[src/rtl/decoration_controller_pkg.sv]
// Shared definitions for the decoration opcode stream: opcode values,
// the category/colour/power enums and a small width helper.
package halloween_pkg;

  // System opcodes
  localparam logic [3:0] ON        = 4'b0000;
  localparam logic [3:0] RESET     = 4'b0001;
  // Colour opcodes
  localparam logic [3:0] GREEN     = 4'b0100;
  localparam logic [3:0] PURPLE    = 4'b0101;
  localparam logic [3:0] ORANGE    = 4'b0110;
  // Sound opcodes
  localparam logic [3:0] SCREAMING = 4'b1000;
  localparam logic [3:0] CACKLING  = 4'b1001;
  localparam logic [3:0] BOO       = 4'b1010;
  // Movement opcodes
  localparam logic [3:0] WAVEHANDS = 4'b1100;
  localparam logic [3:0] MOVEJAW   = 4'b1101;
  localparam logic [3:0] FOG       = 4'b1110;

  typedef enum logic [1:0] {
    CAT_SYSTEM = 2'b00,
    CAT_COLOUR = 2'b01,
    CAT_SOUND  = 2'b10,
    CAT_MOVE   = 2'b11
  } category_e;

  typedef enum logic [1:0] {
    COL_GREEN  = 2'b00,
    COL_PURPLE = 2'b01,
    COL_ORANGE = 2'b10,
    COL_DARK   = 2'b11
  } color_e;

  typedef enum logic {
    PWR_OFF = 1'b0,
    PWR_ON  = 1'b1
  } power_e;

  function automatic int unsigned maxOf(input int unsigned a, input int unsigned b);
    return (a > b) ? a : b;
  endfunction

endpackage

[src/rtl/decoration_controller_effect_timer.sv]
// Down-counting effect timer: load N, count down to zero and hold there.
// The effect is active whenever the count is nonzero, so a load produces
// exactly N active cycles and a reload on the last cycle leaves no gap.
module effect_timer #(
  parameter int unsigned N = 8,
  parameter int unsigned W = 4
) (
  input  logic clk,
  input  logic rst,
  input  logic load,
  output logic active
);

  logic [W-1:0] r_count;

  // Load takes precedence over decrement; the count never wraps below zero
  always_ff @(posedge clk) begin
    if (rst) begin
      r_count <= '0;
    end else if (load) begin
      r_count <= W'(N);
    end else if (r_count != '0) begin
      r_count <= r_count - W'(1);
    end
  end

  assign active = (r_count != '0);

endmodule

[src/rtl/decoration_controller.sv]
// Decoration controller: executes 4-bit opcodes from the sequencer,
// holding power/colour state and timing sound, movement and fog effects.
// Optional build macro HALLOWEEN_FOG_COOLDOWN_EN adds a dead period after
// fog expires during which further fog requests are ignored.
module decoration_controller
  import halloween_pkg::*;
#(
  parameter int unsigned SOUND_CYCLES = 8,
  parameter int unsigned MOVE_CYCLES  = 4,
  parameter int unsigned FOG_CYCLES   = 16,
  parameter int unsigned FOG_COOLDOWN = 8
) (
  input  logic       clk,
  input  logic       rst,
  input  logic [3:0] opcode,
  input  logic       opcode_valid,
  output logic       powered,
  output logic [1:0] color,
  output logic       sound_active,
  output logic [1:0] sound_sel,
  output logic       wave_hands,
  output logic       move_jaw,
  output logic       fog,
  output logic       illegal
);

  localparam int unsigned TIMER_MAX = maxOf(maxOf(SOUND_CYCLES, MOVE_CYCLES),
                                            maxOf(FOG_CYCLES, FOG_COOLDOWN));
  localparam int unsigned TIMER_W   = (TIMER_MAX == 0) ? 1 : $clog2(TIMER_MAX + 1);

  power_e     r_state;
  logic       r_powered;
  color_e     r_color;
  logic [1:0] r_soundSel;
  logic       r_illegal;

  category_e  w_category;
  logic       w_acceptOn;
  logic       w_resetCmd;
  logic       w_colorLoad;
  logic       w_soundLoad;
  logic       w_waveLoad;
  logic       w_jawLoad;
  logic       w_fogReq;
  logic       w_fogLoad;
  logic       w_illegal;
  logic       w_timerRst;
  logic       w_fogActive;

  // Decode the sampled opcode against the current power state
  always_comb begin
    w_category  = category_e'(opcode[3:2]);
    w_acceptOn  = 1'b0;
    w_resetCmd  = 1'b0;
    w_colorLoad = 1'b0;
    w_soundLoad = 1'b0;
    w_waveLoad  = 1'b0;
    w_jawLoad   = 1'b0;
    w_fogReq    = 1'b0;
    w_illegal   = 1'b0;
    if (opcode_valid) begin
      if (r_state == PWR_OFF) begin
        w_acceptOn = (opcode == ON);
      end else begin
        unique case (w_category)
          CAT_SYSTEM: begin
            w_resetCmd = (opcode == RESET);
            w_illegal  = (opcode[1] == 1'b1);
          end
          CAT_COLOUR: begin
            w_colorLoad = (opcode[1:0] != 2'b11);
            w_illegal   = (opcode[1:0] == 2'b11);
          end
          CAT_SOUND: begin
            w_soundLoad = (opcode[1:0] != 2'b11);
            w_illegal   = (opcode[1:0] == 2'b11);
          end
          CAT_MOVE: begin
            w_waveLoad = (opcode == WAVEHANDS);
            w_jawLoad  = (opcode == MOVEJAW);
            w_fogReq   = (opcode == FOG);
            w_illegal  = (opcode[1:0] == 2'b11);
          end
          default: ;
        endcase
      end
    end
  end

  assign w_timerRst = rst | w_resetCmd;

`ifdef HALLOWEEN_FOG_COOLDOWN_EN
  localparam int unsigned COOL_LOAD = (FOG_COOLDOWN > 0) ? FOG_COOLDOWN - 1 : 0;

  logic r_fogPrev;
  logic w_fogFall;
  logic w_coolActive;

  // Remember last cycle's fog so its expiry can start the cooldown
  always_ff @(posedge clk) begin
    if (w_timerRst) begin
      r_fogPrev <= 1'b0;
    end else begin
      r_fogPrev <= w_fogActive;
    end
  end

  // The first low cycle after fog counts as cooldown, the timer covers the rest
  assign w_fogFall = r_fogPrev & ~w_fogActive & (FOG_COOLDOWN > 0);
  assign w_fogLoad = w_fogReq & ~(w_fogFall | w_coolActive);

  effect_timer #(.N(COOL_LOAD), .W(TIMER_W)) u_coolTimer (
    .clk    (clk),
    .rst    (w_timerRst),
    .load   (w_fogFall),
    .active (w_coolActive)
  );
`else
  assign w_fogLoad = w_fogReq;
`endif

  // Power FSM with registered power, colour, sound selection and illegal pulse
  always_ff @(posedge clk) begin
    if (rst) begin
      r_state    <= PWR_OFF;
      r_powered  <= 1'b0;
      r_color    <= COL_DARK;
      r_soundSel <= 2'b00;
      r_illegal  <= 1'b0;
    end else begin
      r_illegal <= w_illegal;
      if (w_acceptOn) begin
        r_state   <= PWR_ON;
        r_powered <= 1'b1;
        r_color   <= COL_GREEN;
      end
      if (w_resetCmd) begin
        r_state   <= PWR_OFF;
        r_powered <= 1'b0;
        r_color   <= COL_DARK;
      end
      if (w_colorLoad) begin
        r_color <= color_e'(opcode[1:0]);
      end
      if (w_soundLoad) begin
        r_soundSel <= opcode[1:0];
      end
    end
  end

  effect_timer #(.N(SOUND_CYCLES), .W(TIMER_W)) u_soundTimer (
    .clk    (clk),
    .rst    (w_timerRst),
    .load   (w_soundLoad),
    .active (sound_active)
  );

  effect_timer #(.N(MOVE_CYCLES), .W(TIMER_W)) u_waveTimer (
    .clk    (clk),
    .rst    (w_timerRst),
    .load   (w_waveLoad),
    .active (wave_hands)
  );

  effect_timer #(.N(MOVE_CYCLES), .W(TIMER_W)) u_jawTimer (
    .clk    (clk),
    .rst    (w_timerRst),
    .load   (w_jawLoad),
    .active (move_jaw)
  );

  effect_timer #(.N(FOG_CYCLES), .W(TIMER_W)) u_fogTimer (
    .clk    (clk),
    .rst    (w_timerRst),
    .load   (w_fogLoad),
    .active (w_fogActive)
  );

  assign fog       = w_fogActive;
  assign powered   = r_powered;
  assign color     = r_color;
  assign sound_sel = r_soundSel;
  assign illegal   = r_illegal;

endmodule
[config.mk]
export PLATFORM = ihp-sg13g2
export DESIGN_NAME = decoration_controller
export DESIGN_NICKNAME = d
export VERILOG_FILES = /design/src/rtl/decoration_controller_pkg.sv /design/src/rtl/decoration_controller_effect_timer.sv /design/src/rtl/decoration_controller.sv
export SDC_FILE = /design/constraint.sdc
export NUM_CORES = 1
export LEC_CHECK = 0
export BUFFER_PORTS_ARGS = -buffer_cell sg13g2_buf_4
export CORE_MARGIN = 20
export CORE_UTILIZATION = 55
export DETAILED_ROUTE_END_ITERATION = 16
export GPL_TIMING_DRIVEN = 0
export PLACE_DENSITY = 0.78
export SYNTH_ARGS = -nofsm -noshare
export SYNTH_HDL_FRONTEND = slang
export SYNTH_SLANG_ARGS = --single-unit
[constraint.sdc]
create_clock -name clk -period 1.2 [get_ports clk]
set_input_delay 0.36 -clock clk [delete_from_list [all_inputs] [get_ports clk]]
set_output_delay 0.36 -clock clk [all_outputs]
set_load 0.02 [all_outputs]
After elaboration in Yosys (flattened, before gate mapping)
Index checks and enable logic that the tools add are counted.
Widths: inputs -> output; s select.
Cells by class
  add/sub/neg operators: 4
  reduce and logical (&&, ||, !) cells: 18
  bitwise gates (word level): 3
  multiplexer cells: 32
  equality and inequality tests: 9
Operators with widths (number)
  $mux 1: 20
  $reduce_bool 5->1: 4
  $sub 5x1->5 const B: 4
  $eq 4x4->1 const B: 3
  $mux 3: 4
  $mux 5: 2
  $reduce_or 2->1: 5
  $mux 4: 2
  $reduce_bool 2->1: 4
  $eq 2x2->1 const B: 3
  $mux 2: 3
  $reduce_or 3->1: 2
  $eq 4x1->1 const B: 1
  $logic_not 4->1: 1
  $reduce_bool 3->1: 1
  $eq 2x1->1 const B: 1
  $logic_not 2->1: 1
  $ne 2x2->1 const B: 1
  $not 1->1: 2
  $pmux 1 s2: 1
  $or 1x1->1: 1
Storage, ports and cells
  register bits after elaboration: 26
  input port bits: 7
  logic and storage cells: 78

Logic depth before layout (Yosys ltp)
Gate-level depths: netlist (run 1).
  word-level depth: 6
  depth in mapped cells: 5
  gate-level depth less buffers: 5

Hierarchy
Synthesis (run 1) repeated with hierarchy kept, for this count alone.
Second synthesis, totals
  cells, all modules: 145
  area total of the unflattened synthesis: 2407.7 µm²
Modules (own cells, without submodules)
  effect_timer (u_jawTimer ...): area an instance 430.0 µm², cells each 24, seq. area each 244.9 µm², times used 2
  decoration_controller: area an instance 696.7 µm², cells each 48, seq. area each 293.9 µm², times used 1
  effect_timer (u_soundTimer): area an instance 426.4 µm², cells each 25, seq. area each 244.9 µm², times used 1
  effect_timer (u_fogTimer): area an instance 424.6 µm², cells each 24, seq. area each 244.9 µm², times used 1

Least setup slack after synthesis (run 1)
Ideal clock, no wire load.
  kind: input port to flip-flop
  start: input opcode[1]
  end: register u_fogTimer.r_count[2]
  path buffers: 1
  path slack: 0.159 ns
  required time: 1.069 ns
  setup time: 0.131 ns
  arrival time: 0.910 ns
  stages on the path: 5
  cells stage by stage: nand3b_1 -> nor3_2 -> or2_1 -> buf_8 -> nor4_1
On the way
  cells in the longest elaborated chain, start to end: 6
Ends and longest elaborated chain
  from (decl): RTL line decoration_controller.sv:15  | input logic [3:0] opcode,
  $eq 4x1->1: RTL line decoration_controller.sv:67  | w_resetCmd = (opcode == RESET);
  $mux 1: RTL line decoration_controller.sv:65  | unique case (w_category)
  $mux 1: RTL line decoration_controller.sv:62  | if (r_state == PWR_OFF) begin
  $mux 1: RTL line decoration_controller.sv:61  | if (opcode_valid) begin
  $or 1x1->1: RTL line decoration_controller.sv:90  | assign w_timerRst = rst | w_resetCmd;
  $reduce_or 2->1 (no line) *
  to (signal assigned): RTL line decoration_controller_effect_timer.sv:21  | r_count <= W'(N);
  to (signal assigned): RTL line decoration_controller_effect_timer.sv:23  | r_count <= r_count - W'(1);
  to (decl): RTL line decoration_controller_effect_timer.sv:14  | logic [W-1:0] r_count;
Every way passes the cells marked *; elsewhere a longest branch is shown, timed or not.
A chain may end at the register's enable or synchronous reset.

Worst setup path in the final report (run 1)
  start: register u_waveTimer.r_count[0]
  end: output wave_hands
On the way
  cells in the longest elaborated chain, start to end: 1
Ends and longest elaborated chain
  from (decl): RTL line decoration_controller_effect_timer.sv:14
  from (signal assigned): RTL line decoration_controller_effect_timer.sv:21
  from (signal assigned): RTL line decoration_controller_effect_timer.sv:23
  $reduce_bool 5->1: RTL line decoration_controller_effect_timer.sv:27  | assign active = (r_count != '0);
  to (decl): RTL line decoration_controller.sv:21  | output logic wave_hands,
No other way between the ends.

==> run_results.csv, run 1 <==
group,metric,value,unit
sta,skew,0.00763,ns
critical_path,worst_ep_required_time,0.84,ns
status,status,"completed",
critical_path,r2r-end,"u_waveTimer.r_count[3]",
synthesis,synth.top_cell.area_share,54.6,%
placed_design,dp_slack,-0.246,ns
sta,clock.fmax,0.839,GHz
synthesis,ys.warnings.count,1,
placed_design,numPortBuffers,15,
cts,numCtsBuffers,5,
synthesis,synth_ff_type,"dfrbpq_1",
route,drc,0,
synthesis,synth_area,0.00233,mm^2
floorplan,initial_utilization,59.5,%
sta,worst_slack,0.00857,ns
hold_path,holdCritStartpoint,"u_waveTimer.r_count[0]",
cts,clk_pin_slew,0.08,ns
floorplan,fp-row-count,16,
route,first_pass_iters,4,
sta,hold_viol,0,
sta,drv_fanout,0,
critical_path,r2r-start,"u_waveTimer.r_count[0]",
placed_design,dp_hpwl,2.77,mm
floorplan,die_h,105,um
grt,track_usage,5.02,%
sta,max_slew_margin,87.5,%
hold_path,min_to,"u_waveTimer.r_count[0]",
run,drv_cap,0,
route,wl_per_cell,18.4,um
critical_path,path_class,"flop to output pin",
floorplan,dieArea,0.0110,mm^2
layout,syn_to_final_growth,28.9,%
synthesis,synth_area_leaders,"dfrbpq_1 (55%), nor3_1 (8.2%), a21oi_1 (5.1%), nor2_1 (3.7%), nor4_1 (3.3%)",
placed_design,dpl_cell_area,0.00275,mm^2
synthesis,post_synth.cell_area_avg,16.4,um^2
power_and_ir_drop,power.leakage,76.3,nW
grt,grt_pass1_wl,6.02,mm
critical_path,cpMaxStageDelayCell,"dfrbpq_2",
sta,period_needed,1.19,ns
floorplan,io_pins,17,
cts,clock-sinks,26,
synthesis,post_synth_most_frequent_cells,"dfrbpq_1 (26), nor3_1 (21), a21oi_1 (13)",
cts,cts_root_buffer,"buf_2",
power_and_ir_drop,powerDensity,820,mW/mm^2
synthesis,synth.most_common_cell,"dfrbpq_1",
cts,clock_latency,0.21,ns
layout,regArea,0.00128,mm^2
placed_design,gp_congestion,0.548,
grt,antenna_found_initial,0,
critical_path,critPathTopFamily,"simple AND/OR/NAND/NOR gates",
layout,fillers,166,
route,ant_nets,0,
layout,multi_input_area,0.00101,mm^2
layout,fin_nets,217,
grt,grt_pass1_vias,1078,
floorplan,coreArea,0.00392,mm^2
sta,fin_crit_sh,99.3,%
critical_path,rrSetupSlack,0.05,ns
cts,cts_tree,"done",
layout,antenna_cells,0,
cts,htreeDepth,2,
sta,worst_pin_slew,0.314,ns
synthesis,synth_cell_types,23,
critical_path,ff2ff_path_depth,10,
sta,rsz0062_at_grt,"true",
route,vias,1130,
sta,slew_viol_final,0,
grt,grt_max_degree,9,
sta,setup_viol,0,
floorplan,die_w,105,um
critical_path,crit_chain,"nor4_2, nand2_2, buf_4",
critical_path,cpPeakStageDelay,0.22,ns
layout,drive_above_1_share,18.1,%
critical_path,critPathCaptureType,"output pin",
grt,grt-ovfl-total,0,
layout,final_cell_area,0.00301,mm^2
route,drtIter0Drc,74,
floorplan,taps,0,
power_and_ir_drop,peakVddDrop,4830,uV
route,totalWireLength,3.87,mm
critical_path,cp-start-kind,"flop",
cts,hold_buffers,0,
critical_path,path_max_fanout,4,
synthesis,ys_ff_latch,26,
cts,cts.path.max_buffers,2,
critical_path,arrival,0.83,ns
synthesis,synth_seq_area_share,54.6,%
synthesis,synth_largest_area_cell,"dfrbpq_1",
synthesis,syn_inst,142,
route,viasPerCell,5.38,
critical_path,path_buf_inv,1,
hold_path,hold-path-cell-count,1,
hold_path,worstHoldPathType,"flop to flop",
## flip-flops by register name (all words and copies together), names as in the netlist
name / count
u_soundTimer.r_count: 5
powered: 1
sound_sel: 2
u_waveTimer.r_count: 5
u_jawTimer.r_count: 5
u_fogTimer.r_count: 5
illegal: 1
color: 2
## layer usage
metal   vias to the layer above  global-route usage [%]  wire length, um
Metal1                      616                       -                -
Metal3                       35                    8.50             1710
Metal5                        -                       0                0
Metal2                      479                    12.0             2030
Metal4                        0                       0              130
## timing repair
item	CTS	global route
pin swaps	6	6
setup buffers	5	14
resized for setup	7	8
gates cloned	0	0
endpoints found under the setup margin	11	10
## cell usage in the layout, fill, tap and decap left out
master and instances:
a21oi_1 12, a21oi_2 1, and2_1 7, buf_1 21, buf_2 6, buf_4 15
buf_8 1, dfrbpq_1 20, dfrbpq_2 6, inv_1 13, inv_2 1, mux2_1 1
nand2_1 7, nand2_2 1, nand2b_1 4, nand3_1 1, nand3b_1 4, nor2_1 12
nor2b_1 7, nor3_1 18, nor3_2 4, nor4_1 5, nor4_2 2, o21ai_1 8
or2_1 1, or3_1 2, or4_2 1, tiehi 26, xnor2_1 1, xor2_1 2
## cells by family after synthesis
family                 Yosys count  synth area share, %
AND/OR/NAND/NOR                 76                 30.1
flip-flops                      26                 54.6
AO/OA/AOI/OAI                   21                 8.17
buffers and inverters           14                 4.12
XOR/XNOR                         3                 1.87
multiplexers                     1                0.778
other                            1                0.311
## area by class of cell
cell class                 instances  area share, %
sequential                        26           42.7
clock inverter                     2          0.362
clock buffer                       5           1.51
tie                               26           6.28
buffer                             2           1.03
multi-input combinational        101           33.5
inverter                          12           2.23
timing repair buffer              36           12.4
## worst max path at each step
| stage | start | end | cells after the start |
|---|---|---|---|
| global route | u_waveTimer.r_count[0] | wave_hands | 3 |
| finish | u_waveTimer.r_count[0] | wave_hands | 3 |
| CTS | u_waveTimer.r_count[2] | wave_hands | 3 |
| global placement | opcode[1] | u_jawTimer.r_count[0] | 5 |
| detailed placement | opcode[0] | u_jawTimer.r_count[4] | 7 |
| floorplan | opcode[1] | u_fogTimer.r_count[2] | 5 |
## stage by stage
stage          utilization, %  hold slack [ns]  TNS, ns  instances  power, mW
2_1_floorplan               -            0.263        0        167       1.79
3_3_place_gp             69.7            0.280   -0.446        182       1.97
3_5_place_dp             70.0            0.287    -2.33        184       1.99
4_1_cts                  73.5            0.302        0        196       2.30
5_1_grt                  76.7            0.287   -0.147        210       2.60
6_report                 76.7            0.284        0        210       2.46
## power breakdown
| group | total, mW | internal (mW) | switching (mW) |
|---|---|---|---|
| Clock | 0.265 | 0.0889 | 0.176 |
| Combinational | 0.788 | 0.400 | 0.388 |
| Sequential | 1.41 | 1.34 | 0.0673 |
| Total | 2.46 | 1.83 | 0.631 |
(Power assumes the default switching activity.)
==> run 2, diff against run 1 <==
- CORE_MARGIN: 20 -> not set
==> run 2 against run 1 <==
  * Critical path depth increased by 1
  * The flow now finishes with violations (setup timing)
  * Clock power increased by 2%
  * Global-route usage increased by 0.99 points
  * Critical path type unchanged
  * Largest cell class unchanged
  * Sequential cell count unchanged
==> run_results.csv, run 2 (same netlist as run 1, synthesis figures left out) <==
group,metric,value,unit
route,ant_nets,0,
critical_path,r2r-end,"u_fogTimer.r_count[2]",
power_and_ir_drop,p_sw,0.668,mW
power_and_ir_drop,power.leakage,73.3,nW
layout,syn_to_final_growth,28.6,%
critical_path,critPathCaptureType,"output pin",
sta,period_needed,1.20,ns
grt,grt_pass1_vias,1116,
route,vias,1132,
cts,cts_tree,"done",
critical_path,rrSetupSlack,0.03,ns
floorplan,dieArea,0.0100,mm^2
status,violations,"setup timing",
placed_design,gp_congestion,0.508,
layout,fin_nets,216,
sta,worst_slack,-0.00490,ns
cts,htreeDepth,2,
grt,grt-ovfl-total,0,
floorplan,initial_utilization,59.5,%
cts,cts.path.max_buffers,2,
layout,final_cell_area,0.00300,mm^2
route,first_pass_iters,4,
grt,antenna_found_initial,0,
placed_design,numPortBuffers,15,
cts,cts_root_buffer,"buf_2",
power_and_ir_drop,p_total,2.51,mW
placed_design,dpl_cell_area,0.00275,mm^2
route,wl_per_cell,19.2,um
run,drv_cap,0,
layout,drive_above_1_share,18.2,%
sta,worst_pin_slew,0.336,ns
critical_path,worst_ep_required_time,0.84,ns
sta,clock.fmax,0.830,GHz
power_and_ir_drop,p_int,1.84,mW
cts,clock_latency,0.21,ns
cts,numCtsBuffers,5,
sta,fin_hold_ws,0.314,ns
power_and_ir_drop,p_sw_share,26.6,%
floorplan,taps,0,
cts,clock-sinks,26,
route,drtIter0Drc,113,
cts,clk_pin_slew,0.08,ns
floorplan,fp-row-count,16,
power_and_ir_drop,powerDensity,837,mW/mm^2
layout,mostFrequentLayoutCells,"tiehi (26), dfrbpq_1 (20), nor3_1 (19), buf_1 (19), buf_4 (15)",
route,totalWireLength,4.02,mm
sta,setup_viol,1,
power_and_ir_drop,peakVddDrop,9880,uV
floorplan,coreArea,0.00392,mm^2
grt,grt_max_degree,9,
critical_path,arrival,0.84,ns
status,status,"finished, violations left",
floorplan,io_pins,17,
layout,final_util,76.5,%
placed_design,dp_slack,-0.237,ns
sta,hold_viol,0,
layout,final_common_cell,"tiehi",
sta,skew,0.00286,ns
sta,max_slew_margin,86.6,%
power_and_ir_drop,power.share.clock,10.7,%
sta,rsz0062_at_grt,"true",
power_and_ir_drop,pwr-share-comb,32.7,%
critical_path,startpoint,"u_fogTimer.r_count[2]",
sta,drv_fanout,0,
sta,fin_crit_sh,100,%
hold_path,worstHoldPathType,"flop to flop",
critical_path,path_class,"flop to output pin",
route,drc,0,
critical_path,ff2ff_path_depth,10,
placed_design,dp_hpwl,2.82,mm
cts,hold_buffers,0,
grt,track_usage,6.01,%
floorplan,die_h,100,um
sta,slew_viol_final,0,
layout,antenna_cells,0,
critical_path,endpoint,"fog",
critical_path,r2r-start,"u_fogTimer.r_count[2]",
power_and_ir_drop,seq_power_share,56.6,%
grt,grt_pass1_wl,6.45,mm
floorplan,die_w,100,um
critical_path,path_max_fanout,2,
critical_path,cp-start-kind,"flop",
route,viasPerCell,5.42,
## run 2: cell count changes in the layout (fill, tap and decap cells not counted)
cell     delta
nor4_1      -1
buf_1       -2
nor3_1      +1
a21oi_2     -1
nor4_2      +1
nor3_2      -1
a21oi_1     +1
buf_2       +1
## run 2: per-layer routing
metal	GRT usage, %	wire (um)	part of all wire, %	up-vias
Metal1	-	-	-	611
Metal2	16.2	2120	53	496
Metal3	8.78	1730	43	25
Metal4	0	165	4.1	0
Metal5	0	0	0	-
## run 2: worst min-delay path by stage
stage,start,end,slack [ns],depth (start not counted)
after global routing,rst,illegal,0.31,2
final,u_soundTimer.r_count[4],u_soundTimer.r_count[4],0.31,2
after global placement,u_jawTimer.r_count[4],u_jawTimer.r_count[4],0.28,2
after CTS,u_fogTimer.r_count[0],u_fogTimer.r_count[0],0.29,1
after detailed placement,u_waveTimer.r_count[4],u_waveTimer.r_count[4],0.28,2
after floorplan,u_fogTimer.r_count[0],u_fogTimer.r_count[0],0.26,1
## run 2: area by class of cell
cell class / instances / area (um^2)
sequential: 26 / 1280
clock buffer: 5 / 45.4
fill: 174 / 920
clock inverter: 2 / 10.9
tie: 26 / 189
buffer: 2 / 30.8
inverter: 12 / 67.1
timing repair buffer: 35 / 367
multi-input combinational: 101 / 1010
## run 2: critical path, stage by stage (launching register included)
cell and delay, ns:
dfrbpq_2 0.21, or3_1 0.17, nor3_2 0.12, inv_2 0.05, buf_4 0.08
## run 2: per-stage QoR
stage / instances / TNS (ns)
2_1_floorplan: 167 / 0
3_3_place_gp: 182 / -0.537
3_5_place_dp: 184 / -2.04
4_1_cts: 193 / -0.0322
5_1_grt: 209 / -0.266
6_report: 209 / -0.00490
## run 2: timing repair
item                                    in CTS  in global routing
gates resized for setup                      7                  8
endpoints found under the setup margin      11                 13
gates cloned                                 0                  0
hold endpoints to repair                     0                  0
pin swaps                                    4                  4
setup buffers                                2                 16
## run 2: power groups by stage
stage / Clock, mW / Combinational (mW) / Sequential, mW
floorplan: 0 / 0.383 / 1.41
global placement: 0 / 0.553 / 1.42
detailed placement: 0 / 0.574 / 1.43
CTS: 0.276 / 0.607 / 1.41
global route: 0.308 / 0.901 / 1.43
finish: 0.269 / 0.822 / 1.42
==> run 3, diff against run 2 <==
- CORE_UTILIZATION: 55 -> 40
- PLACE_DENSITY: 0.78 -> not set
==> run 3 against run 2 <==
  * The run now ends clean
  * Combinational power fell by 14%
  * Via count fell by 7.1%
  * Non-clock buffer count fell by 3
  * Register-to-register slack improved by 0.10 ns
  * Count of clock-buffer cells in the layout did not move
  * Hold slack got worse by 0.012 ns
  * Die area rose by 24%
  * First-iteration DRC count fell by 43%
  * Final cell count fell by 1.4%
  * Design area fell by 0.30%
  * Critical path type unchanged
  * Largest cell class unchanged
==> run_results.csv, run 3 (same netlist as run 1, synthesis figures left out) <==
group,metric,value,unit
status,status,"completed",
critical_path,arrival,0.83,ns
critical_path,crit_cells,4,
sta,rsz0062_at_grt,"true",
power_and_ir_drop,power.leakage,166,nW
grt,track_usage,4.44,%
floorplan,die_h,111,um
critical_path,cpPeakStageDelay,0.20,ns
cts,clock-sinks,26,
power_and_ir_drop,power.share.clock,13.6,%
layout,syn_to_final_growth,28.2,%
sta,fin_hold_ws,0.302,ns
cts,hold_buffers,0,
critical_path,worst_ep_required_time,0.84,ns
floorplan,coreArea,0.00545,mm^2
floorplan,fp-row-count,19,
route,vias,1052,
critical_path,rrSetupSlack,0.13,ns
sta,hold_viol,0,
layout,antenna_cells,0,
sta,setup_viol,0,
placed_design,dp_hpwl,2.80,mm
placed_design,gp_congestion,0.491,
floorplan,die_w,111,um
cts,cts.path.max_buffers,2,
route,dr_wl_metal3,1.63,mm
sta,clock.fmax,0.839,GHz
critical_path,critPathTopFamily,"simple AND/OR/NAND/NOR gates",
critical_path,path_buf_inv,2,
route,viasPerCell,5.11,
floorplan,taps,0,
power_and_ir_drop,seq_power_share,57.8,%
layout,fin_nets,213,
layout,mostFrequentLayoutCells,"tiehi (26), dfrbpq_1 (21), buf_4 (20), nor3_1 (19), buf_1 (17)",
hold_path,hold-path-cell-count,1,
grt,grt_max_degree,9,
critical_path,r2r-start,"powered",
critical_path,ff2ff_path_depth,6,
power_and_ir_drop,p_sw_share,24.4,%
floorplan,initial_utilization,42.8,%
power_and_ir_drop,p_total,2.46,mW
placed_design,numPortBuffers,15,
route,totalWireLength,3.69,mm
critical_path,r2r-end,"u_fogTimer.r_count[3]",
route,first_pass_iters,2,
floorplan,dieArea,0.0124,mm^2
critical_path,path_class,"flop to output pin",
route,drc,0,
power_and_ir_drop,p_int,1.86,mW
grt,grt_pass1_wl,6.16,mm
route,wl_per_cell,17.9,um
critical_path,critPathCaptureType,"output pin",
run,drv_cap,0,
route,wl_metal4,26,um
sta,period_needed,1.19,ns
critical_path,cpMaxStageDelayCell,"dfrbpq_2",
power_and_ir_drop,peakVddDrop,4070,uV
cts,cts_root_buffer,"buf_4",
sta,drv_fanout,0,
power_and_ir_drop,p_sw,0.601,mW
sta,worst_pin_slew,0.335,ns
sta,slew_viol_final,0,
layout,drive_above_1_share,17.0,%
route,wl_metal2,2.04,mm
route,ant_nets,0,
hold_path,holdCritStartpoint,"u_waveTimer.r_count[0]",
sta,max_slew_margin,86.7,%
critical_path,path_max_fanout,4,
route,drtIter0Drc,64,
grt,grt-ovfl-total,0,
layout,final_common_cell,"tiehi",
cts,numCtsBuffers,5,
floorplan,io_pins,17,
critical_path,cp-start-kind,"flop",
cts,htreeDepth,2,
critical_path,crit_chain,"or3_1, nor3_2, inv_2, buf_4",
placed_design,dp_slack,-0.231,ns
sta,worst_slack,0.00843,ns
sta,fin_crit_sh,99.3,%
hold_path,min_to,"u_waveTimer.r_count[0]",
grt,antenna_found_initial,0,
power_and_ir_drop,powerDensity,824,mW/mm^2
layout,fillers,319,
cts,clock_latency,0.19,ns
hold_path,worstHoldPathType,"flop to flop",
grt,grt_pass1_vias,1131,
cts,clk_pin_slew,0.05,ns
sta,skew,0.000736,ns
cts,cts_tree,"done",
power_and_ir_drop,pwr-share-comb,28.6,%
-- run 3: cell types whose count changed in the layout (fill, tap and decap cells not counted) --
cell	before	now
buf_4	15	20
buf_2	7	1
dfrbpq_1	20	21
buf_1	19	17
nor4_1	4	5
nor4_2	3	2
dfrbpq_2	6	5
-- run 3: layout make-up --
| type | count | area (um^2) | area share (%) |
|---|---|---|---|
| Clock inverter | 2 | 10.9 | 0.364 |
| Timing Repair Buffer | 32 | 343 | 11.5 |
| Buffer | 2 | 30.8 | 1.03 |
| Tie cell | 26 | 189 | 6.31 |
| Multi-Input combinational cell | 101 | 994 | 33.3 |
| Clock buffer | 5 | 72.6 | 2.43 |
| Inverter | 12 | 67.1 | 2.25 |
| Sequential cell | 26 | 1280 | 42.9 |
-- run 3: worst max-delay path by stage --
stage | to | slack, ns | startpoint
finish | fog | 0.008 | u_fogTimer.r_count[0]
CTS | wave_hands | 0.007 | u_waveTimer.r_count[1]
global placement | u_jawTimer.r_count[0] | -0.12 | opcode[1]
floorplan | u_fogTimer.r_count[2] | 0.16 | opcode[1]
detailed placement | u_jawTimer.r_count[4] | -0.23 | opcode[0]
global route | fog | -0.05 | u_fogTimer.r_count[0]
-- run 3: timing repair --
action,in CTS,in global routing
endpoints found under the hold margin,0,0
pin swaps,3,5
setup buffers,2,13
setup endpoints to repair,11,13
resized for setup,4,8
-- run 3: worst reg2reg max path: stages (launching register included) --
cell,delay [ns]
dfrbpq_1,0.26
nand3b_1,0.15
nor3_2,0.15
or2_1,0.12
buf_8,0.08
buf_2,0.12
nor3_1,0.07
-- run 3: per-stage QoR --
step           std cells  area (um^2)  TNS (ns)  utilization [%]
2_1_floorplan        167         2510         0                -
3_3_place_gp         182         2730    -0.588             50.1
3_5_place_dp         184         2750     -2.09             50.4
4_1_cts              193         2870         0             52.7
5_1_grt              206         2990   -0.0500             54.9
6_report             206         2990         0             54.9
-- run 3: per-layer routing --
metal   vias to the layer above  part of all wire [%]  GRT usage (%)
Metal3                        2                    44           7.19
Metal2                      441                    55           11.0
Metal5                        -                     0              0
Metal4                        0                  0.70              0
Metal1                      609                     -              -
-- run 3: power by group through the flow --
stage               Clock [mW]  Sequential (mW)  Combinational (mW)
floorplan                    0             1.41               0.383
global placement             0             1.42               0.554
detailed placement           0             1.43               0.570
CTS                      0.354             1.42               0.609
global route             0.393             1.43               0.785
finish                   0.335             1.42               0.705
